<file path="config.mk">
export PLATFORM = ihp-sg13g2
export DESIGN_NAME = decoupled_fifo
export DESIGN_NICKNAME = d
export VERILOG_FILES = /design/src/rtl/decoupled_fifo.sv
export SDC_FILE = /design/constraint.sdc
export NUM_CORES = 1
export LEC_CHECK = 0
export ABC_AREA = 1
export BUFFER_PORTS_ARGS = -buffer_cell sg13g2_buf_2
export CAP_MARGIN = 40
export CORE_MARGIN = 24
export CORE_UTILIZATION = 55
export CTS_CLUSTER_SIZE = 6
export DETAILED_ROUTE_END_ITERATION = 8
export GPL_TIMING_DRIVEN = 0
export PLACE_DENSITY = 0.78
export SYNTH_ARGS = -nofsm -noshare
export SYNTH_HDL_FRONTEND = slang
export SYNTH_SLANG_ARGS = --single-unit
</file>
<file path="constraint.sdc">
create_clock -name clk -period 5.1 [get_ports clk]
set_input_delay 0.765 -clock clk [delete_from_list [all_inputs] [get_ports clk]]
set_output_delay 0.765 -clock clk [all_outputs]
set_load 0.02 [all_outputs]
</file>
<file path="src/rtl/decoupled_fifo.sv">
// decoupled_fifo: single-clock first-word-fall-through FIFO with valid/ready handshakes on both sides
module decoupled_fifo #(
    parameter int    DATA_WIDTH = 8,
    parameter int    FIFO_DEPTH = 8,
    parameter string FIFO_KIND  = "sync"
) (
    input  logic                          clk,
    input  logic                          rst,
    input  logic                          in_valid,
    output logic                          in_ready,
    input  logic [DATA_WIDTH-1:0]         in_data,
    output logic                          out_valid,
    input  logic                          out_ready,
    output logic [DATA_WIDTH-1:0]         out_data,
    output logic [$clog2(FIFO_DEPTH):0]   count
);
    localparam int AW = $clog2(FIFO_DEPTH);

    if (FIFO_KIND != "sync") begin : g_kind_err
        $error("decoupled_fifo: only FIFO_KIND \"sync\" is supported");
    end
    if (FIFO_DEPTH < 2 || (FIFO_DEPTH & (FIFO_DEPTH - 1)) != 0) begin : g_depth_err
        $error("decoupled_fifo: FIFO_DEPTH must be a power of two >= 2");
    end

    logic [DATA_WIDTH-1:0] mem [FIFO_DEPTH];
    logic [AW:0]           wr_ptr;
    logic [AW:0]           rd_ptr;
    logic                  empty;
    logic                  full;
    logic                  push;
    logic                  pop;

    // the extra wrap bit tells full (wrap bits differ) from empty (pointers equal)
    assign empty     = wr_ptr == rd_ptr;
    assign full      = wr_ptr == {~rd_ptr[AW], rd_ptr[AW-1:0]};
    assign in_ready  = !full;
    assign out_valid = !empty;
    assign push      = in_valid & in_ready;
    assign pop       = out_valid & out_ready;
    assign count     = wr_ptr - rd_ptr;
    assign out_data  = mem[rd_ptr[AW-1:0]];

    // advance pointers on accepted transfers; binary overflow gives the wrap
    always_ff @(posedge clk or posedge rst) begin
        if (rst) begin
            wr_ptr <= '0;
            rd_ptr <= '0;
        end else begin
            if (push) wr_ptr <= wr_ptr + (AW+1)'(1);
            if (pop) rd_ptr <= rd_ptr + (AW+1)'(1);
        end
    end

    // storage is cleared on reset so the head reads zero afterwards
    always_ff @(posedge clk or posedge rst) begin
        if (rst) begin
            for (int i = 0; i < FIFO_DEPTH; i++) mem[i] <= '0;
        end else if (push) begin
            mem[wr_ptr[AW-1:0]] <= in_data;
        end
    end
endmodule

</file>
<file path="ihp-sg13g2_excerpts/config.mk">
# Some lines of ihp-sg13g2/config.mk
# A value set with ?= is a default, which the design's own settings replace.
export DONT_USE_CELLS += \
sg13g2_lgcp_1 \
sg13g2_sighold \
sg13g2_slgcp_1 \
sg13g2_dfrbp_2
export CORE_MARGIN ?= 17.5
export PLACE_DENSITY ?= 0.65
export MIN_ROUTING_LAYER    ?= Metal2
export MAX_ROUTING_LAYER    ?= Metal5
</file>
<file path="ihp-sg13g2_excerpts/tech.lef">
# Some lines of ihp-sg13g2/lef/sg13g2_tech.lef
LAYER Metal2
  TYPE ROUTING ;
  DIRECTION VERTICAL ;
  PITCH 0.48 ;
  WIDTH 0.20 ;
END Metal2
LAYER Metal3
  TYPE ROUTING ;
  DIRECTION HORIZONTAL ;
  PITCH 0.42 ;
  WIDTH 0.20 ;
END Metal3
LAYER Metal4
  TYPE ROUTING ;
  DIRECTION VERTICAL ;
  PITCH 0.48 ;
  WIDTH 0.20 ;
END Metal4
LAYER Metal5
  TYPE ROUTING ;
  DIRECTION HORIZONTAL ;
  PITCH 0.42 ;
  WIDTH 0.20 ;
END Metal5
# Some lines of ihp-sg13g2/lef/sg13g2_stdcell.lef
SITE CoreSite
  CLASS CORE ;
  SIZE 0.48 BY 3.78 ;
END CoreSite
</file>
<file path="ihp-sg13g2_excerpts/setRC.tcl">
# Some lines of ihp-sg13g2/setRC.tcl
# Resistance in kohm and capacitance in pF, per um of wire. Final timing uses extracted values instead.
set_layer_rc -layer Metal2 -resistance 2.53519E-03 -capacitance 1.69121E-04
set_layer_rc -layer Metal3 -resistance 1.54329E-03 -capacitance 1.82832E-04
set_layer_rc -layer Metal4 -resistance 6.31424E-04 -capacitance 1.66454E-04
set_layer_rc -layer Metal5 -resistance 6.84051E-04 -capacitance 8.57431E-05
set_wire_rc -signal -resistance 2.07259E-03 -capacitance 1.73072E-04
set_wire_rc -clock -resistance 2.48603E-03 -capacitance 1.44812E-04
</file>
<file path="ihp-sg13g2_excerpts/cells.lib">
/* Parts of the Liberty data used for synthesis and timing (excerpt, values as in the source).
   Cells: for some kinds of gate, the type with the most instances after synthesis (run 1). Some
   cells of the worst setup path after synthesis (run 1) are included. Some of that path's arcs have
   their delay table, in full. Where several tables fit an arc's edges, the slowest sets its delay;
   tables that set no delay on this path are left out. The other tables are samples, cut to their
   first index points. Everything else is left out. */
/* ihp-sg13g2/lib/sg13g2_stdcell_typ_1p20V_25C.lib */
library (sg13g2_stdcell_typ_1p20V_25C) {
  delay_model : table_lookup;
  capacitive_load_unit (1,pf);
  leakage_power_unit : "1pW";
  time_unit : "1ns";
  voltage_unit : "1V";
  nom_temperature : 25;
  nom_voltage : 1.2;
  operating_conditions (sg13g2_stdcell_typ_1p20V_25C) {
    process : 1;
    temperature : 25;
    voltage : 1.2;
  }
  lu_table_template (TIMING_DELAY_7x7ds1) {
    variable_1 : input_net_transition;
    variable_2 : total_output_net_capacitance;
  }
  power_lut_template (passive_POWER_7x1ds1) {
    variable_1 : input_transition_time;
  }
  cell (sg13g2_a221oi_1) {
    area : 14.5152;
    pin (Y) {
      direction : "output";
      function : "!((A1*A2)+(B1*B2)+C1)";
      max_capacitance : 0.3;
      timing () {
        related_pin : "A2";
        timing_sense : negative_unate;
        timing_type : combinational;
        when : "(A1 * !B1 * !B2 * !C1)";
        cell_fall (TIMING_DELAY_7x7ds1) {
          index_1 ("0.0186, 0.0966, 0.174, 0.3294, 0.6408, 1.263, 2.5074");
          index_2 ("0.001, 0.0234, 0.039, 0.0648, 0.108, 0.18, 0.3");
          values ( \
            "0.0552026, 0.155315, 0.220844, 0.327872, 0.505909, 0.801355, 1.29329", \
            "0.0883934, 0.192661, 0.25844, 0.365528, 0.543579, 0.839288, 1.33081", \
            "0.112074, 0.226075, 0.293782, 0.401708, 0.579876, 0.87565, 1.36818", \
            "0.147756, 0.282244, 0.356759, 0.470356, 0.651347, 0.947513, 1.43954", \
            "0.198737, 0.371859, 0.460826, 0.589753, 0.785599, 1.09101, 1.58485", \
            "0.266986, 0.505638, 0.619567, 0.780686, 1.01003, 1.34929, 1.86871", \
            "0.356952, 0.690319, 0.850505, 1.06355, 1.35743, 1.76887, 2.35952" \
          );
        }
      }
    }
    pin (A1) {
      direction : "input";
      capacitance : 0.00296655;
      rise_capacitance : 0.00294125;
      fall_capacitance : 0.00299185;
    }
    pin (A2) {
      direction : "input";
      capacitance : 0.00300247;
      rise_capacitance : 0.00305076;
      fall_capacitance : 0.00295419;
    }
    pin (B1) {
      direction : "input";
      capacitance : 0.00292453;
      rise_capacitance : 0.00291621;
      fall_capacitance : 0.00293285;
    }
    pin (B2) {
      direction : "input";
      capacitance : 0.00302059;
      rise_capacitance : 0.00308525;
      fall_capacitance : 0.00295594;
    }
    pin (C1) {
      direction : "input";
      capacitance : 0.0028559;
      rise_capacitance : 0.00293337;
      fall_capacitance : 0.00277843;
    }
  }
  cell (sg13g2_buf_1) {
    area : 7.2576;
    pin (X) {
      direction : "output";
      function : "A";
      max_capacitance : 0.3;
      timing () {
        related_pin : "A";
        timing_sense : positive_unate;
        timing_type : combinational;
        cell_rise (TIMING_DELAY_7x7ds1) {
          index_1 ("0.0186, 0.0966, 0.174, 0.3294, 0.6408, 1.263, 2.5074");
          index_2 ("0.001, 0.0234, 0.039, 0.0648, 0.108, 0.18, 0.3");
          values ( \
            "0.0497009, 0.115315, 0.158891, 0.230819, 0.350969, 0.551218, 0.884669", \
            "0.0829743, 0.149228, 0.192875, 0.26469, 0.385024, 0.585176, 0.91895", \
            "0.103788, 0.170779, 0.214343, 0.286279, 0.406452, 0.606907, 0.940268", \
            "0.132908, 0.202704, 0.246186, 0.317797, 0.437829, 0.63809, 0.971759", \
            "0.172056, 0.249008, 0.292117, 0.363637, 0.483223, 0.683356, 1.01661", \
            "0.224761, 0.315172, 0.358203, 0.429152, 0.5489, 0.747993, 1.08054", \
            "0.295565, 0.406667, 0.45348, 0.525325, 0.64542, 0.845755, 1.1786" \
          );
        }
      }
    }
    pin (A) {
      direction : "input";
      capacitance : 0.00226339;
      rise_capacitance : 0.00229273;
      fall_capacitance : 0.00223405;
    }
  }
  cell (sg13g2_dfrbpq_1) {
    area : 48.9888;
    cell_leakage_power : 510.516;
    pin (Q) {
      direction : "output";
      function : "IQ";
      max_capacitance : 0.3;
      timing () {
        related_pin : "CLK";
        timing_sense : non_unate;
        timing_type : rising_edge;
        cell_fall (TIMING_DELAY_7x7ds1) {
          index_1 ("0.0186, 0.0966, 0.174, 0.3294, 0.6408, 1.263, 2.5074");
          index_2 ("0.001, 0.0234, 0.039, 0.0648, 0.108, 0.18, 0.3");
          values ( \
            "0.154285, 0.209118, 0.243731, 0.300859, 0.396453, 0.555453, 0.820278", \
            "0.191894, 0.246853, 0.281603, 0.338701, 0.434144, 0.593605, 0.857955", \
            "0.217177, 0.272107, 0.306819, 0.363899, 0.459339, 0.618299, 0.883161", \
            "0.253708, 0.308658, 0.343414, 0.400468, 0.495945, 0.654813, 0.919667", \
            "0.304544, 0.359502, 0.394272, 0.451322, 0.546755, 0.705678, 0.97054", \
            "0.373717, 0.428682, 0.463415, 0.520528, 0.615938, 0.774976, 1.03977", \
            "0.460282, 0.51517, 0.549932, 0.607023, 0.702482, 0.861511, 1.12629" \
          );
        }
      }
    }
    pin (CLK) {
      direction : "input";
      capacitance : 0.00276968;
      rise_capacitance : 0.00296935;
      fall_capacitance : 0.00253673;
      internal_power () {
        rise_power (passive_POWER_7x1ds1) {
          index_1 ("0.0186, 0.0966, 0.174");
          values ( \
            "0.0110468, 0.0106605, 0.0106869" \
          );
        }
      }
    }
    pin (D) {
      direction : "input";
      capacitance : 0.00141962;
      rise_capacitance : 0.00140953;
      fall_capacitance : 0.00142972;
    }
    pin (RESET_B) {
      direction : "input";
      capacitance : 0.00508666;
      rise_capacitance : 0.00509659;
      fall_capacitance : 0.00507838;
    }
    ff (IQ,IQN) {
      clear : "RESET_B'";
      clocked_on : "CLK";
      next_state : "D";
    }
  }
  cell (sg13g2_inv_1) {
    area : 5.4432;
    cell_leakage_power : 63.0032;
    pin (Y) {
      direction : "output";
      function : "!(A)";
      max_capacitance : 0.3;
    }
    pin (A) {
      direction : "input";
      capacitance : 0.00286745;
      rise_capacitance : 0.0029192;
      fall_capacitance : 0.00281571;
    }
  }
  cell (sg13g2_nand2_1) {
    area : 7.2576;
    cell_leakage_power : 81.2456;
    pin (Y) {
      direction : "output";
      function : "!(A*B)";
      max_capacitance : 0.3;
    }
    pin (A) {
      direction : "input";
      capacitance : 0.00288593;
      rise_capacitance : 0.00292764;
      fall_capacitance : 0.00284422;
    }
    pin (B) {
      direction : "input";
      capacitance : 0.00297812;
      rise_capacitance : 0.00309603;
      fall_capacitance : 0.0028602;
    }
  }
  cell (sg13g2_o21ai_1) {
    area : 9.072;
    cell_leakage_power : 126.64;
    pin (Y) {
      direction : "output";
      function : "!((A1+A2)*B1)";
      max_capacitance : 0.3;
    }
    pin (A1) {
      direction : "input";
      capacitance : 0.00337155;
      rise_capacitance : 0.00346418;
      fall_capacitance : 0.00327892;
    }
    pin (A2) {
      direction : "input";
      capacitance : 0.0033406;
      rise_capacitance : 0.00352754;
      fall_capacitance : 0.00315366;
    }
    pin (B1) {
      direction : "input";
      capacitance : 0.00320963;
      rise_capacitance : 0.00329962;
      fall_capacitance : 0.00311964;
    }
  }
}
</file>
Word level (Yosys, flattened, before mapping). Cells that the tools add are included.

Memories: 0. Memory bits (read-only): 0. Memory bits (writable): 0. Register bits after elaboration: 72. Logic and storage cells: 32. Bits of input ports: 12. Bits in latches: 0.

Multiply operators: 0. Divide/modulo/power cells: 0. $lt $le $gt $ge: 3. Reductions and logical operators: 3. Shifts and indexed selects: 0. $add $sub $neg: 3. Equal/unequal tests: 2. Bitwise operators: 5. Mux-type cells: 6.

Operators by type and width (count): 64-bit bitwise mux (1); 8-bit binary-select mux with 3-bit select (1); 8-bit demux with 3-bit select (1); 8-bit two-way mux (3); 4-bit by 1-bit adder with 4-bit output (second input constant) (2); 4-bit equality test (2); 4-bit greater-or-equal comparator (second input constant) (2); 3-bit inverter with 4-bit output (2); 4-bit by 1-bit < comparator with 1-bit output (second input constant) (1); 4-bit subtractor (1); 1-bit bitwise AND (2); 1-bit zero test (2); 1-bit logical AND (1); 1-bit inverter (1).

Depth between registers and ports, before layout. Gate-level depths: netlist (run 1).

Depth in word-level cells: 6. Gate-level depth with buffers: 10.

Least setup slack after synthesis (run 1). Ideal clock, no wire load.

Path kind: reg-to-output. Start: register rd_ptr[0]. End: output port out_data[1]. Arrival: 1.023 ns. Cell stages (with the launch flop): 7. Path slack: 3.312 ns. Data required time: 4.335 ns. Buffers on the path: 3. Cell sequence: dfrbpq_1 -> buf_8 -> buf_2 -> nor2_1 -> buf_1 -> a221oi_1 -> a21oi_1.

Cells in the longest elaborated chain, start to end: 4.

Ends and longest elaborated chain: start, declared (line 28) `logic [AW:0] rd_ptr;`; start signal, assigned (line 51) `if (pop) rd_ptr <= rd_ptr + (AW+1)'(1);`; 3-bit inverter with 4-bit output (implied by the code) (line 42) `assign out_data = mem[rd_ptr[AW-1:0]];`; 8-bit binary-select mux with 3-bit select (line 42); 8-bit two-way mux (implied by the code) (2 in series) (line 42); end, declared (line 14) `output logic [DATA_WIDTH-1:0] out_data,`.

Every way passes these cells. The select of a mux whose other input is x is not followed.

Worst setup path in the final report (run 1). Ends and elaborated chain as after synthesis.

The excerpt's cells in the synthesized netlist (run 1).
Instances and area: nand2_1 (count 107, area of all instances 776.6 um^2); dfrbpq_1 (count 72, area of all instances 3527.2 um^2); o21ai_1 (count 41, area of all instances 372.0 um^2); inv_1 (count 28, area of all instances 152.4 um^2); a221oi_1 (count 11, area of all instances 159.7 um^2); buf_1 (count 9, area of all instances 65.3 um^2); other types (18) (count 128, area of all instances 1424.0 um^2); all cells (count 396, area of all instances 6477.1 um^2).

Worst setup path after synthesis (run 1), arc by arc. Ideal clock, no wire load.

Path kind: reg-to-output. Launch clock arrival: 0.0000 ns.

Arc by arc: dfrbpq_1 (arc CLK->Q, edge in and out rise->fall, input slew 0.0000 ns, fanout 1, output load 0.0084 pF, arc delay 0.1635 ns, output arrival 0.1635 ns); buf_8 (arc A->X, edge in and out fall->fall, input slew 0.0358 ns, fanout 5, output load 0.0162 pF, arc delay 0.0766 ns, output arrival 0.2401 ns); buf_2 (arc A->X, edge in and out fall->fall, input slew 0.0223 ns, fanout 10, output load 0.0459 pF, arc delay 0.1232 ns, output arrival 0.3632 ns); nor2_1 (arc A->Y, edge in and out fall->rise, input slew 0.0807 ns, fanout 7, output load 0.0199 pF, arc delay 0.1765 ns, output arrival 0.5397 ns); buf_1 (arc A->X, edge in and out rise->rise, input slew 0.1832 ns, fanout 10, output load 0.0305 pF, arc delay 0.1925 ns, output arrival 0.7322 ns); a221oi_1 (arc A2->Y, edge in and out rise->fall, input slew 0.1332 ns, fanout 1, output load 0.0028 pF, arc delay 0.1084 ns, output arrival 0.8406 ns); a21oi_1 (arc B1->Y, edge in and out fall->rise, input slew 0.0766 ns, fanout 1, output load 0.0200 pF, arc delay 0.1829 ns, output arrival 1.0235 ns).

Arrival: 1.0235 ns. Data required time: 4.3350 ns. Path slack: 3.3115 ns.

==> implementation parameters, run 1 <==
Parameter                              Value

Finish
  Antenna fix cells    0
  Layout area overhead    13.47%
  Fin util    64.02%
  Leading cell type in the layout, fill and taps excluded    sg13g2_nand2_1
  Count of fill cells added during filler insertion    572
  Most frequent cells in the layout    sg13g2_nand2_1 (107), sg13g2_dfrbpq_1 (72), sg13g2_o21ai_1 (41)
  Number of nets in the final layout    481
  Share of final-layout standard cells stronger than drive strength 1    13.26%

Critical path
  Worst setup path startpoint    rd_ptr[0]$_DFFE_PP0P_
  Setup CP Type    register to output pin
  Worst endpoint data arrival time    between 1500 and 2000 ps
  Endpoint of the lowest-slack register-to-register path    mem[0]$_DFFE_PP0P_
  Kind of end point of the critical path    output pin
  Critical path peak fanout    8
  Flop2flop setup slack    3300 ps
  Worst reg-to-reg path cell count    11
  Most frequent CP cell    sg13g2_buf_1
  Max stage delay on crit path    300 ps
  Worst-path cell with the longest stage delay    sg13g2_nor2_1
  Sequence of cells on the critical path    buf_8 > buf_2 > buf_1 > nor2_1 > buf_1 > buf_1 > a22oi_1 > a21oi_1 > buf_2
  Element type at the critical path start    register
  Required time reported for the critical path endpoint    4340 ps
  Startpoint of the lowest-slack register-to-register path    wr_ptr[0]$_DFFE_PP0P_

Status
  Run status    complete, but fails checks
  Failing checks    max-fanout violations

Timing
  Max-fanout violation count    1
  Shortest period the worst path allows    2659 ps
  Setup total negative slack    0 ps
  Setup-violating endpoint count in the final report    0
  Max Slew Vio Count    0
  Final worst-path cycle share    a little over half
  Worst slew slack as a fraction of its limit    87.54%
  Clock Skew    about 4.5 ps
  Fin. Hold Viols    0
  Slew at the pin closest to its max-slew limit    312.3 ps
  Highest Clock Rate    0.3760 GHz
  RSZ-0062 raised after global routing    no

Floorplan
  Starting Density    56.42%
  Tap cell count    0
  Vertical die dimension    156.5 um
  FP Rows    28
  Die outline width    156.5 um
  Die area    roughly 24,000 um2
  Placeable core region    11,480 um2
  Number of primary I/O pins    26

Clocking
  Number of buffers added by the clock tree synthesis step    17
  CTS Hold Bufs    0
  Post-cts resize count    0
  Clock root cell    sg13g2_buf_4
  Post CTS Setup Buffer Count    0
  Max Root-Sink Buffers    2
  CTS tree    done
  Deepest level of the CTS H-tree    4
  Clock slew at the register clock pins of the worst setup and hold paths    30 ps
  Clock sink count    72
  Clock Latency Late Sink    330 ps

Logic synthesis
  Register bit total from synthesis    72
  Prevailing post-synth register cell    sg13g2_dfrbpq_1
  Post-synthesis net count    408
  Post-Synthesis Cells    396
  Main area contributors after synthesis    sg13g2_dfrbpq_1 (54%), sg13g2_nand2_1 (12%), sg13g2_o21ai_1 (5.7%)
  Post-Synthesis Mean Instance Area    16.36 um2
  Post-synthesis sequential area ratio    54.46%
  Area share of the largest cell type after synthesis    54.46%
  Number of distinct library cells after synthesis    24
  Synthesized cell area    6477 um2
  Number of warnings reported in the yosys synthesis log    1
  Post-synthesis cell type with the largest combined area    sg13g2_dfrbpq_1

Global route
  Most utilized layer in the global route result    Metal2
  Number of global-route vias before repair    3,220
  Global-route Metal3 utilization    approximately 13%
  First-pass GRT wire length    21,920 um
  Maximum number of pins on one net before global-route repair    17
  Overall fraction of global-route tracks in use    8.101%
  GRT Metal2 Usage    roughly 20%
  GR Overflow Total    0
  Global-route track usage on Metal4    0.09402%
  Number of antenna violations at the first check in global routing    0

Route
  Iter 0 DRT Violations    309
  Via count normalized by instance count    6.741
  Number of routed nets with antenna violations    0
  Wire length on Metal2    6513 um
  Routed length on Metal4    862 um
  Detailed-router iteration count before antenna repair    5
  Detailed-route DRC error count    0
  Vias after detailed routing    3,202
  Routed wirelength normalized by instance count    28.83 um
  Wire length on Metal3    6319 um
  WL final    13,700 um

Place
  Number of buffer cells added on primary ports    25
  GPL Wtd Cong    0.4449
  Dpl hpwl    10,480 um

Power
  Static leakage    303.1 nW
  Largest voltage drop on the vdd net    3.043 mV
  Pwr Density    between 300 and 400 nW/um2

Worst hold path
  Min-Delay Path Depth    1
  Hold path endpoint    wr_ptr[3]$_DFFE_PP0P_
  Worst hold path type    register to register
  Hold Crit Start    wr_ptr[3]$_DFFE_PP0P_

Flow run
  Maxcap violations    0
==> metal layers <==
layer / vias up / share of wire, %
Metal5: - / 0
Metal4: 0 / 6.3
Metal3: 154 / 46
Metal2: 1506 / 48
Metal1: 1542 / -
==> Yosys cell counts, drive strengths merged, types with 5 or more instances <==
library cell    n
nand2         111
dfrbpq         72
o21ai          41
nand3          38
inv            29
buf            20
a21oi          13
mux2           12
nor2           12
a221oi         11
a22oi           7
xnor2           7
a21o            5
nor3            5
==> sequential cells by signal (all words and copies together) (netlist names) <==
| signal | cells |
|---|---|
| mem | 64 |
| rd_ptr | 4 |
| wr_ptr | 4 |
==> worst max path at each step <==
stage	end	slack, ps	cells after the start
after floorplan	mem[0]$_DFFE_PP0P_	2870	1
after global placement	mem[33]$_DFFE_PP0P_	2370	2
after detailed placement	out_data[5]	2820	9
after CTS	out_data[6]	2460	9
after global routing	out_data[2]	2290	9
final	out_data[1]	2440	9
==> cells by family (layout without fill, tap and decap cells) <==
| family | Yosys count | after routing | synth area share (%) |
|---|---|---|---|
| simple gates | 175 | 175 | 21.85 |
| compound gates | 77 | 77 | 12.18 |
| flops | 72 | 72 | 54.46 |
| buf+inv | 49 | 128 | 5.687 |
| mux | 12 | 12 | 3.361 |
| xor+xnor | 11 | 11 | 2.465 |
==> cell type report <==
class | count | area (um2) | area share [%]
inverters | 29 | 159.7 | 2.172
clock buffers | 17 | 391.9 | 5.332
repair buffers | 54 | 437.3 | 5.949
flip-flops and latches | 72 | 3527 | 47.99
clock inverters | 8 | 43.55 | 0.5924
multi-input cells | 275 | 2582 | 35.13
plain buffers | 20 | 208.7 | 2.839
==> power by group <==
group	switching [mW]	total [mW]	internal, mW
clock network	0.159	0.401	0.241
logic	0.531	0.868	0.337
registers	0.0951	1.22	1.12
total	0.785	2.49	1.70
==> worst max-delay path, delay by kind of cell (launching register included) <==
| family | cells | cell delay, ps |
|---|---|---|
| compound gates | 2 | 230 |
| buf+inv | 6 | 840 |
| simple gates | 1 | 300 |
| flops | 1 | 180 |
==> stage by stage <==
step | hold slack, ps | setup WS (ps) | cell area, um2 | power [mW] | cells
finish | 286.9 | 2441 | 7350 | 2.486 | 475
global route | 304.5 | 2293 | 7350 | 2.624 | 475
CTS | 284.8 | 2458 | 7350 | 2.485 | 475
detailed placement | 279.4 | 2822 | 6915 | 2.084 | 450
global placement | 275.8 | 2366 | 6704 | 2.020 | 421
floorplan | 263.7 | 2873 | 6477 | 1.771 | 396
(Power assumes the default switching activity.)
==> inputs of run 2 (changes only) <==
- ABC_AREA: 1 -> 0
- clock period: 5.1 -> 2.55 ns (I/O delays scaled with it)
==> run 2 against run 1 <==
The flow still finishes with violations (max-fanout violations). Synthesized area is 1.3% lower. Largest cell class unchanged. Sequential share of layout area is 0.99 points higher. Critical path type unchanged. Largest power group unchanged. Via count is 33% lower. Count of clock-buffer cells in the layout stayed put. Clock skew is 0.84 ps higher. Non-clock buffer count is 10 lower. Global-route usage is 1.6 points lower. Sequential power is 100% higher. Die area is 0.89% lower. Setup slack worse by 2300 ps. Core utilization is 1.6 points higher.
==> implementation parameters, run 2 <==
Parameter                              Value

Finish
  Count of fill cells added during filler insertion    494 (-14%)
  Number of nets in the final layout    319 (-34%)
  Layout area overhead    12.63%
  Final non-filler cell area    7201 um2 (-2.0%)
  Max FFs per register    64 (unchanged)
  Share of final-layout standard cells stronger than drive strength 1    18.53% (+5.3 points)
  Largest registers    mem (64), rd_ptr (4), wr_ptr (4)
  Antenna fix cells    0 (unchanged)
  Most frequent cells in the layout    sg13g2_mux2_1 (72), sg13g2_dfrbpq_1 (72), sg13g2_buf_2 (31)
  Largest register by flop count    mem

Status
  Failing checks    max-fanout violations
  Run status    complete, but fails checks

Logic synthesis
  Post-Synthesis Cells    243 (-39%)
  Fraction of synthesized cell area in xor and xnor cells    3.405% (+0.94 points)
  Multiplexer area fraction after synthesis    29.97% (+27 points)
  Simple-Gate Fraction of Synth Area    5.477% (-16 points)
  Post-Synthesis Mean Instance Area    26.31 um2 (+61%)
  Post-synthesis sequential area ratio    55.16% (+0.71 points)
  Number of warnings reported in the yosys synthesis log    1 (unchanged)
  Complex-gate fraction of the synthesized area    1.220% (-11 points)
  Synthesized cell area    6394 um2 (-1.3%)
  Number of distinct library cells after synthesis    26 (+8.3%)
  Prevailing post-synth register cell    sg13g2_dfrbpq_1
  Commonest cells post-synth    sg13g2_dfrbpq_1 (72), sg13g2_mux2_1 (72), sg13g2_mux4_1 (16)
  Post-synthesis net count    255 (-38%)
  Main area contributors after synthesis    sg13g2_dfrbpq_1 (55%), sg13g2_mux2_1 (20%), sg13g2_mux4_1 (9.5%)
  Area share of the largest cell type after synthesis    55.16% (+0.71 points)
  Register bit total from synthesis    72 (unchanged)
  Main combinational cell family by area after synthesis    multiplexers
  Post-synthesis cell type with the largest combined area    sg13g2_dfrbpq_1

Critical path
  Critical path peak fanout    8 (unchanged)
  Setup CP Type    register to output pin
  Crit path buf inv count    5 (-1)
  Sequence of cells on the critical path    buf_2 > buf_1 > buf_1 > buf_1 > mux4_1 > mux2_1 > buf_2
  Most frequent CP cell    sg13g2_buf_1
  Max stage delay on crit path    360 ps (+60 ps)
  Kind of end point of the critical path    output pin
  Worst-path cell with the longest stage delay    sg13g2_buf_1
  Largest delay share family, worst path    buffers and inverters
  Element type at the critical path start    register
  Startpoint of the lowest-slack register-to-register path    rd_ptr[1]$_DFFE_PP0P_
  Worst setup path startpoint    rd_ptr[1]$_DFFE_PP0P_
  Worst endpoint data arrival time    2010 ps (+120 ps)
  Required time reported for the critical path endpoint    2170 ps (-2170 ps)

Floorplan
  Die area    24,280 um2 (-0.89%)
  Placeable core region    10,970 um2 (-4.4%)
  Die outline width    155.8 um (-0.45%)
  Number of primary I/O pins    26 (unchanged)
  FP Rows    27 (-3.6%)
  Starting Density    58.27% (+1.9 points)
  Vertical die dimension    155.8 um (-0.45%)
  Tap cell count    0 (unchanged)

Clocking
  Max Root-Sink Buffers    2 (unchanged)
  Post-cts resize count    0 (unchanged)
  CTS Hold Bufs    0 (unchanged)
  Clock Latency Late Sink    340 ps (about the same)
  Clock slew at the register clock pins of the worst setup and hold paths    40 ps (about the same)
  Clock sink count    72 (unchanged)
  CTS tree    done
  Post CTS Setup Buffer Count    0 (unchanged)
  Deepest level of the CTS H-tree    4 (unchanged)
  Number of buffers added by the clock tree synthesis step    17 (unchanged)
  Clock root cell    sg13g2_buf_4

Global route
  First-pass GRT wire length    16,820 um (-23%)
  Number of antenna violations at the first check in global routing    0 (unchanged)
  GR Overflow Total    0 (unchanged)
  Overall fraction of global-route tracks in use    6.475% (-1.6 points)
  Maximum number of pins on one net before global-route repair    17 (unchanged)
  Number of global-route vias before repair    2,316 (-28%)

Route
  WL final    10,860 um (-21%)
  Routed length on Metal4    200 um (-77%)
  Vias after detailed routing    2,160 (-33%)
  Number of routed nets with antenna violations    0 (unchanged)
  Wire length on Metal3    4737 um (-25%)
  Wire length on Metal2    5919 um (-9.1%)
  Detailed-router iteration count before antenna repair    4 (-1)
  Via count normalized by instance count    6.901 (+2.4%)
  Iter 0 DRT Violations    191 (-38%)
  Detailed-route DRC error count    0 (unchanged)
  Highest layer used for signal routing    Metal5
  Routed wirelength normalized by instance count    34.71 um (+20%)

Flow run
  Maxcap violations    0 (unchanged)

Timing
  Final worst-path cycle share    93.85%
  Highest Clock Rate    0.4178 GHz
  Setup-violating endpoint count in the final report    0 (unchanged)
  Max-fanout violation count    1 (unchanged)
  Setup total negative slack    0 ps (unchanged)
  Clock Skew    5.355 ps (+0.8367 ps)
  Shortest period the worst path allows    2393 ps
  Worst slew slack as a fraction of its limit    81.57% (-6.0 points)
  Slew at the pin closest to its max-slew limit    462.1 ps (+149.8 ps)
  Max Slew Vio Count    0 (unchanged)
  Fin. Hold Viols    0 (unchanged)
  RSZ-0062 raised after global routing    no

Place
  GPL Wtd Cong    0.4626 (+4.0%)
  Dpl hpwl    7619 um (-27%)
  Number of buffer cells added on primary ports    25 (unchanged)
  Post-DP Area    6766 um2 (-2.2%)

Power
  Static leakage    290.6 nW (-4.1%)
  Largest voltage drop on the vdd net    7.991 mV (+160%)
  Pwr Density    724.0 nW/um2 (+110%)

Worst hold path
  Hold Crit Start    out_ready
  Worst hold path type    input port to register
## run 2: power by group
part,internal (mW),switching [mW]
clock network,0.482,0.306
registers,2.31,0.194
logic,1.08,0.840
## run 2: final timing paths
check,slack [ps],endpoint,cells past startpoint
min in group asynchronous,480,mem[5]$_DFFE_PP0P_,3
setup / recovery,160,out_data[1],7
hold / removal,270,rd_ptr[0]$_DFFE_PP0P_,3
setup reg to reg,830,rd_ptr[2]$_DFFE_PP0P_,7
hold reg to reg,320,mem[15]$_DFFE_PP0P_,1
max in group asynchronous,1490,mem[61]$_DFFE_PP0P_,5
## run 2: logic make-up (layout without fill, tap and decap cells)
group                  after synthesis  in the layout
AND/OR/NAND/NOR                     36             36
multiplexers                        88             88
flip-flops                          72             72
buffers and inverters               24             94
XOR/XNOR                            15             15
AO/OA/AOI/OAI                        8              8
## run 2: worst reg2reg max path: stages (launching register included)
cell and delay (ps):
sg13g2_dfrbpq_1 220, sg13g2_buf_2 140, sg13g2_buf_1 360, sg13g2_buf_1 220, sg13g2_buf_1 300, sg13g2_nand3_1 140, sg13g2_a21oi_1 110, sg13g2_xor2_1 110
## run 2: layout make-up
cell class,instances,area [um2],share of cell area (%)
Timing Repair Buffer,45,372.0,5.165
Clock buffer,17,391.9,5.442
Multi-Input combinational cell,147,2562,35.58
Sequential cell,72,3527,48.98
Inverter,5,27.22,0.3779
Clock inverter,8,43.55,0.6047
Buffer,19,277.6,3.855
## run 2: per-stage QoR
stage / cells / total power, mW / utilization (%) / hold slack [ps] / setup WS (ps)
after floorplan: 243 / 3.907 / - / 298.7 / 705.2
after global placement: 268 / 4.359 / 60.33 / 308.3 / 217.0
after detailed placement: 288 / 4.453 / 61.66 / 309.2 / 517.3
after CTS: 313 / 5.250 / 65.63 / 258.0 / 144.0
after global routing: 313 / 5.475 / 65.63 / 253.0 / 10.97
final: 313 / 5.214 / 65.63 / 270.4 / 156.8
## run 2: metal layers
layer	track usage (%)	up-vias
Metal2	16.63	1022
Metal5	0	-
Metal3	10.01	36
Metal4	0	2
Metal1	-	1100
==> inputs of run 3 (changes only) <==
- RECOVER_POWER: unset -> 100
- SKIP_LAST_GASP: unset -> 1
==> run 3 against run 2 <==
Count of clock-buffer cells in the layout is the same. The run still ends with max-fanout violations unresolved. Critical path type unchanged. Maximum frequency shrank 0.48%. First-iteration DRC count shrank 5.8%. Sequential cell count is the same. Critical path depth is the same. Sequential share of layout area grew 0.93 points. Global-route usage is the same. Largest cell class unchanged. Routed wire length is essentially flat. Clock skew grew 0.77 ps. Power shrank 1.6%.
==> implementation parameters, run 3 (synthesis gave the netlist of run 2 again) <==
Parameter                              Value

Worst hold path
  Min-Delay Path Depth    3 (unchanged)
  Hold Crit Start    out_ready
  Worst hold path type    input port to register
  Hold path endpoint    rd_ptr[0]$_DFFE_PP0P_

Floorplan
  Tap cell count    0 (unchanged)
  FP Rows    27 (unchanged)
  Die area    24,280 um2 (unchanged)
  Vertical die dimension    155.8 um (unchanged)
  Starting Density    58.27% (unchanged)
  Die outline width    155.8 um (unchanged)
  Placeable core region    10,970 um2 (unchanged)
  Number of primary I/O pins    26 (unchanged)

Global route
  GR Overflow Total    0 (unchanged)
  Maximum number of pins on one net before global-route repair    17 (unchanged)
  Number of global-route vias before repair    2,316 (unchanged)
  Number of antenna violations at the first check in global routing    0 (unchanged)
  Overall fraction of global-route tracks in use    6.475% (unchanged)
  First-pass GRT wire length    16,820 um (unchanged)

Route
  Routed length on Metal4    256 um (+28%)
  Iter 0 DRT Violations    180 (-5.8%)
  Routed wirelength normalized by instance count    34.69 um (about the same)
  Vias after detailed routing    2,166 (+0.28%)
  Wire length on Metal3    4742 um (+0.11%)
  Detailed-router iteration count before antenna repair    4 (unchanged)
  Wire length on Metal2    5858 um (-1.0%)
  Detailed-route DRC error count    0 (unchanged)
  WL final    10,860 um (about the same)
  Number of routed nets with antenna violations    0 (unchanged)
  Via count normalized by instance count    6.920 (+0.28%)

Critical path
  Startpoint of the lowest-slack register-to-register path    wr_ptr[0]$_DFFE_PP0P_
  Required time reported for the critical path endpoint    2170 ps (about the same)
  Kind of end point of the critical path    output pin
  Element type at the critical path start    register
  Sequence of cells on the critical path    buf_2 > buf_1 > buf_1 > buf_1 > mux4_1 > mux2_1 > buf_2
  Critical path peak fanout    8 (unchanged)
  Most frequent CP cell    sg13g2_buf_1
  Setup CP Type    register to output pin
  Worst reg-to-reg path cell count    9 (+2)
  Largest delay share family, worst path    buffers and inverters
  Max stage delay on crit path    360 ps (about the same)
  Endpoint of the lowest-slack register-to-register path    mem[33]$_DFFE_PP0P_
  Worst endpoint data arrival time    2020 ps (about the same)
  Crit path buf inv count    5 (unchanged)
  Worst-path cell with the longest stage delay    sg13g2_buf_1
  Flop2flop setup slack    540 ps (-290 ps)

Power
  Final total power    5.132 mW (-1.6%)
  Pwr Density    726.2 nW/um2 (+0.30%)
  Largest voltage drop on the vdd net    7.899 mV (-1.2%)
  Static leakage    293.1 nW (+0.86%)

Timing
  RSZ-0062 raised after global routing    no
  Final worst-path cycle share    94.31% (+0.45 points)
  Shortest period the worst path allows    2405 ps (+11.58 ps)
  Max-fanout violation count    1 (unchanged)
  Highest Clock Rate    0.4158 GHz (-0.48%)
  Setup total negative slack    0 ps (unchanged)
  Setup-violating endpoint count in the final report    0 (unchanged)
  Max Slew Vio Count    0 (unchanged)
  Fin. Hold Viols    0 (unchanged)
  Worst path setup slack after routing    145.2 ps (-11.58 ps)
  Worst slew slack as a fraction of its limit    81.10% (-0.47 points)
  Slew at the pin closest to its max-slew limit    473.9 ps (+11.84 ps)
  Clock Skew    6.126 ps (+0.7707 ps)

Clocking
  Number of buffers added by the clock tree synthesis step    17 (unchanged)
  Post-cts resize count    0 (unchanged)
  CTS Hold Bufs    0 (unchanged)
  Deepest level of the CTS H-tree    4 (unchanged)
  Post CTS Setup Buffer Count    0 (unchanged)
  Clock sink count    72 (unchanged)
  CTS tree    done
  Clock slew at the register clock pins of the worst setup and hold paths    30 ps (about the same)
  Clock Latency Late Sink    340 ps (about the same)
  Clock root cell    sg13g2_buf_4
  Max Root-Sink Buffers    2 (unchanged)

Finish
  Share of final-layout standard cells stronger than drive strength 1    12.46% (-6.1 points)
  Layout area overhead    10.53%
  Cell Count, Final, Fillers Out    313 (unchanged)
  Max FFs per register    64 (unchanged)
  Largest register by flop count    mem
  Number of nets in the final layout    319 (unchanged)
  Antenna fix cells    0 (unchanged)
  Largest registers    mem (64), rd_ptr (4), wr_ptr (4)
  Most frequent cells in the layout    sg13g2_mux2_1 (72), sg13g2_dfrbpq_1 (72), sg13g2_buf_1 (42)

Place
  Pre-CTS setup slack    517.3 ps (unchanged)
  Number of buffer cells added on primary ports    25 (unchanged)
  Dpl hpwl    7619 um (unchanged)
  Number of placed instances, taps included    288 (unchanged)
  GPL Wtd Cong    0.4626 (unchanged)

Flow run
  Maxcap violations    0 (unchanged)

Status
  Failing checks    max-fanout violations
  Run status    complete, but fails checks
==> run 3: changes by cell type in the layout (fill, tap and decap cells not counted), sizes merged <==
cell         change
buf              -1
dlygate4sd2      +1
==> run 3: worst min-delay path, cell delays in order <==
cell and delay [ps]:
sg13g2_buf_2 70, sg13g2_o21ai_1 50, sg13g2_xnor2_1 60
==> run 3: how the worst max path moves through the flow <==
| stage | startpoint | end | slack, ps | cells past startpoint |
|---|---|---|---|---|
| finish | rd_ptr[1]$_DFFE_PP0P_ | out_data[1] | 150 | 7 |
| global route | rd_ptr[1]$_DFFE_PP0P_ | out_data[6] | 10 | 7 |
| CTS | rd_ptr[1]$_DFFE_PP0P_ | out_data[6] | 140 | 7 |
| detailed placement | rd_ptr[1]$_DFFE_PP0P_ | out_data[6] | 520 | 7 |
| global placement | rst | mem[13]$_DFFE_PP0P_ | 220 | 2 |
| floorplan | rst | mem[0]$_DFFE_PP0P_ | 710 | 1 |
==> run 3: layout make-up <==
type                    instances  area (um2)
plain buffers                  19       157.9
clock buffers                  17       391.9
clock inverters                 8       43.55
fillers                       509        3906
inverters                       5       27.22
multi-input cells             147        2562
flip-flops and latches         72        3527
repair buffers                 45       357.4
==> run 3: power by group <==
part / total, mW / internal [mW] / switching [mW]
Clock: 0.789 / 0.482 / 0.307
Combinational: 1.84 / 1.01 / 0.833
Sequential: 2.50 / 2.31 / 0.192
Total: 5.13 / 3.80 / 1.33
==> run 3: per-stage QoR <==
step | utilization (%) | instance area (um2) | hold WS [ps]
detailed placement | 61.66 | 6766 | 309.2
floorplan | - | 6394 | 298.7
global route | 64.40 | 7067 | 253.0
CTS | 65.63 | 7201 | 258.0
finish | 64.40 | 7067 | 269.1
global placement | 60.33 | 6621 | 308.3
==> run 3: metal layers <==
layer,part of all wire [%],GRT usage [%],vias to the layer above
Metal5,0,0,-
Metal4,2.4,0,0
Metal3,44,10.01,45
Metal2,54,16.63,1021
Metal1,-,-,1100
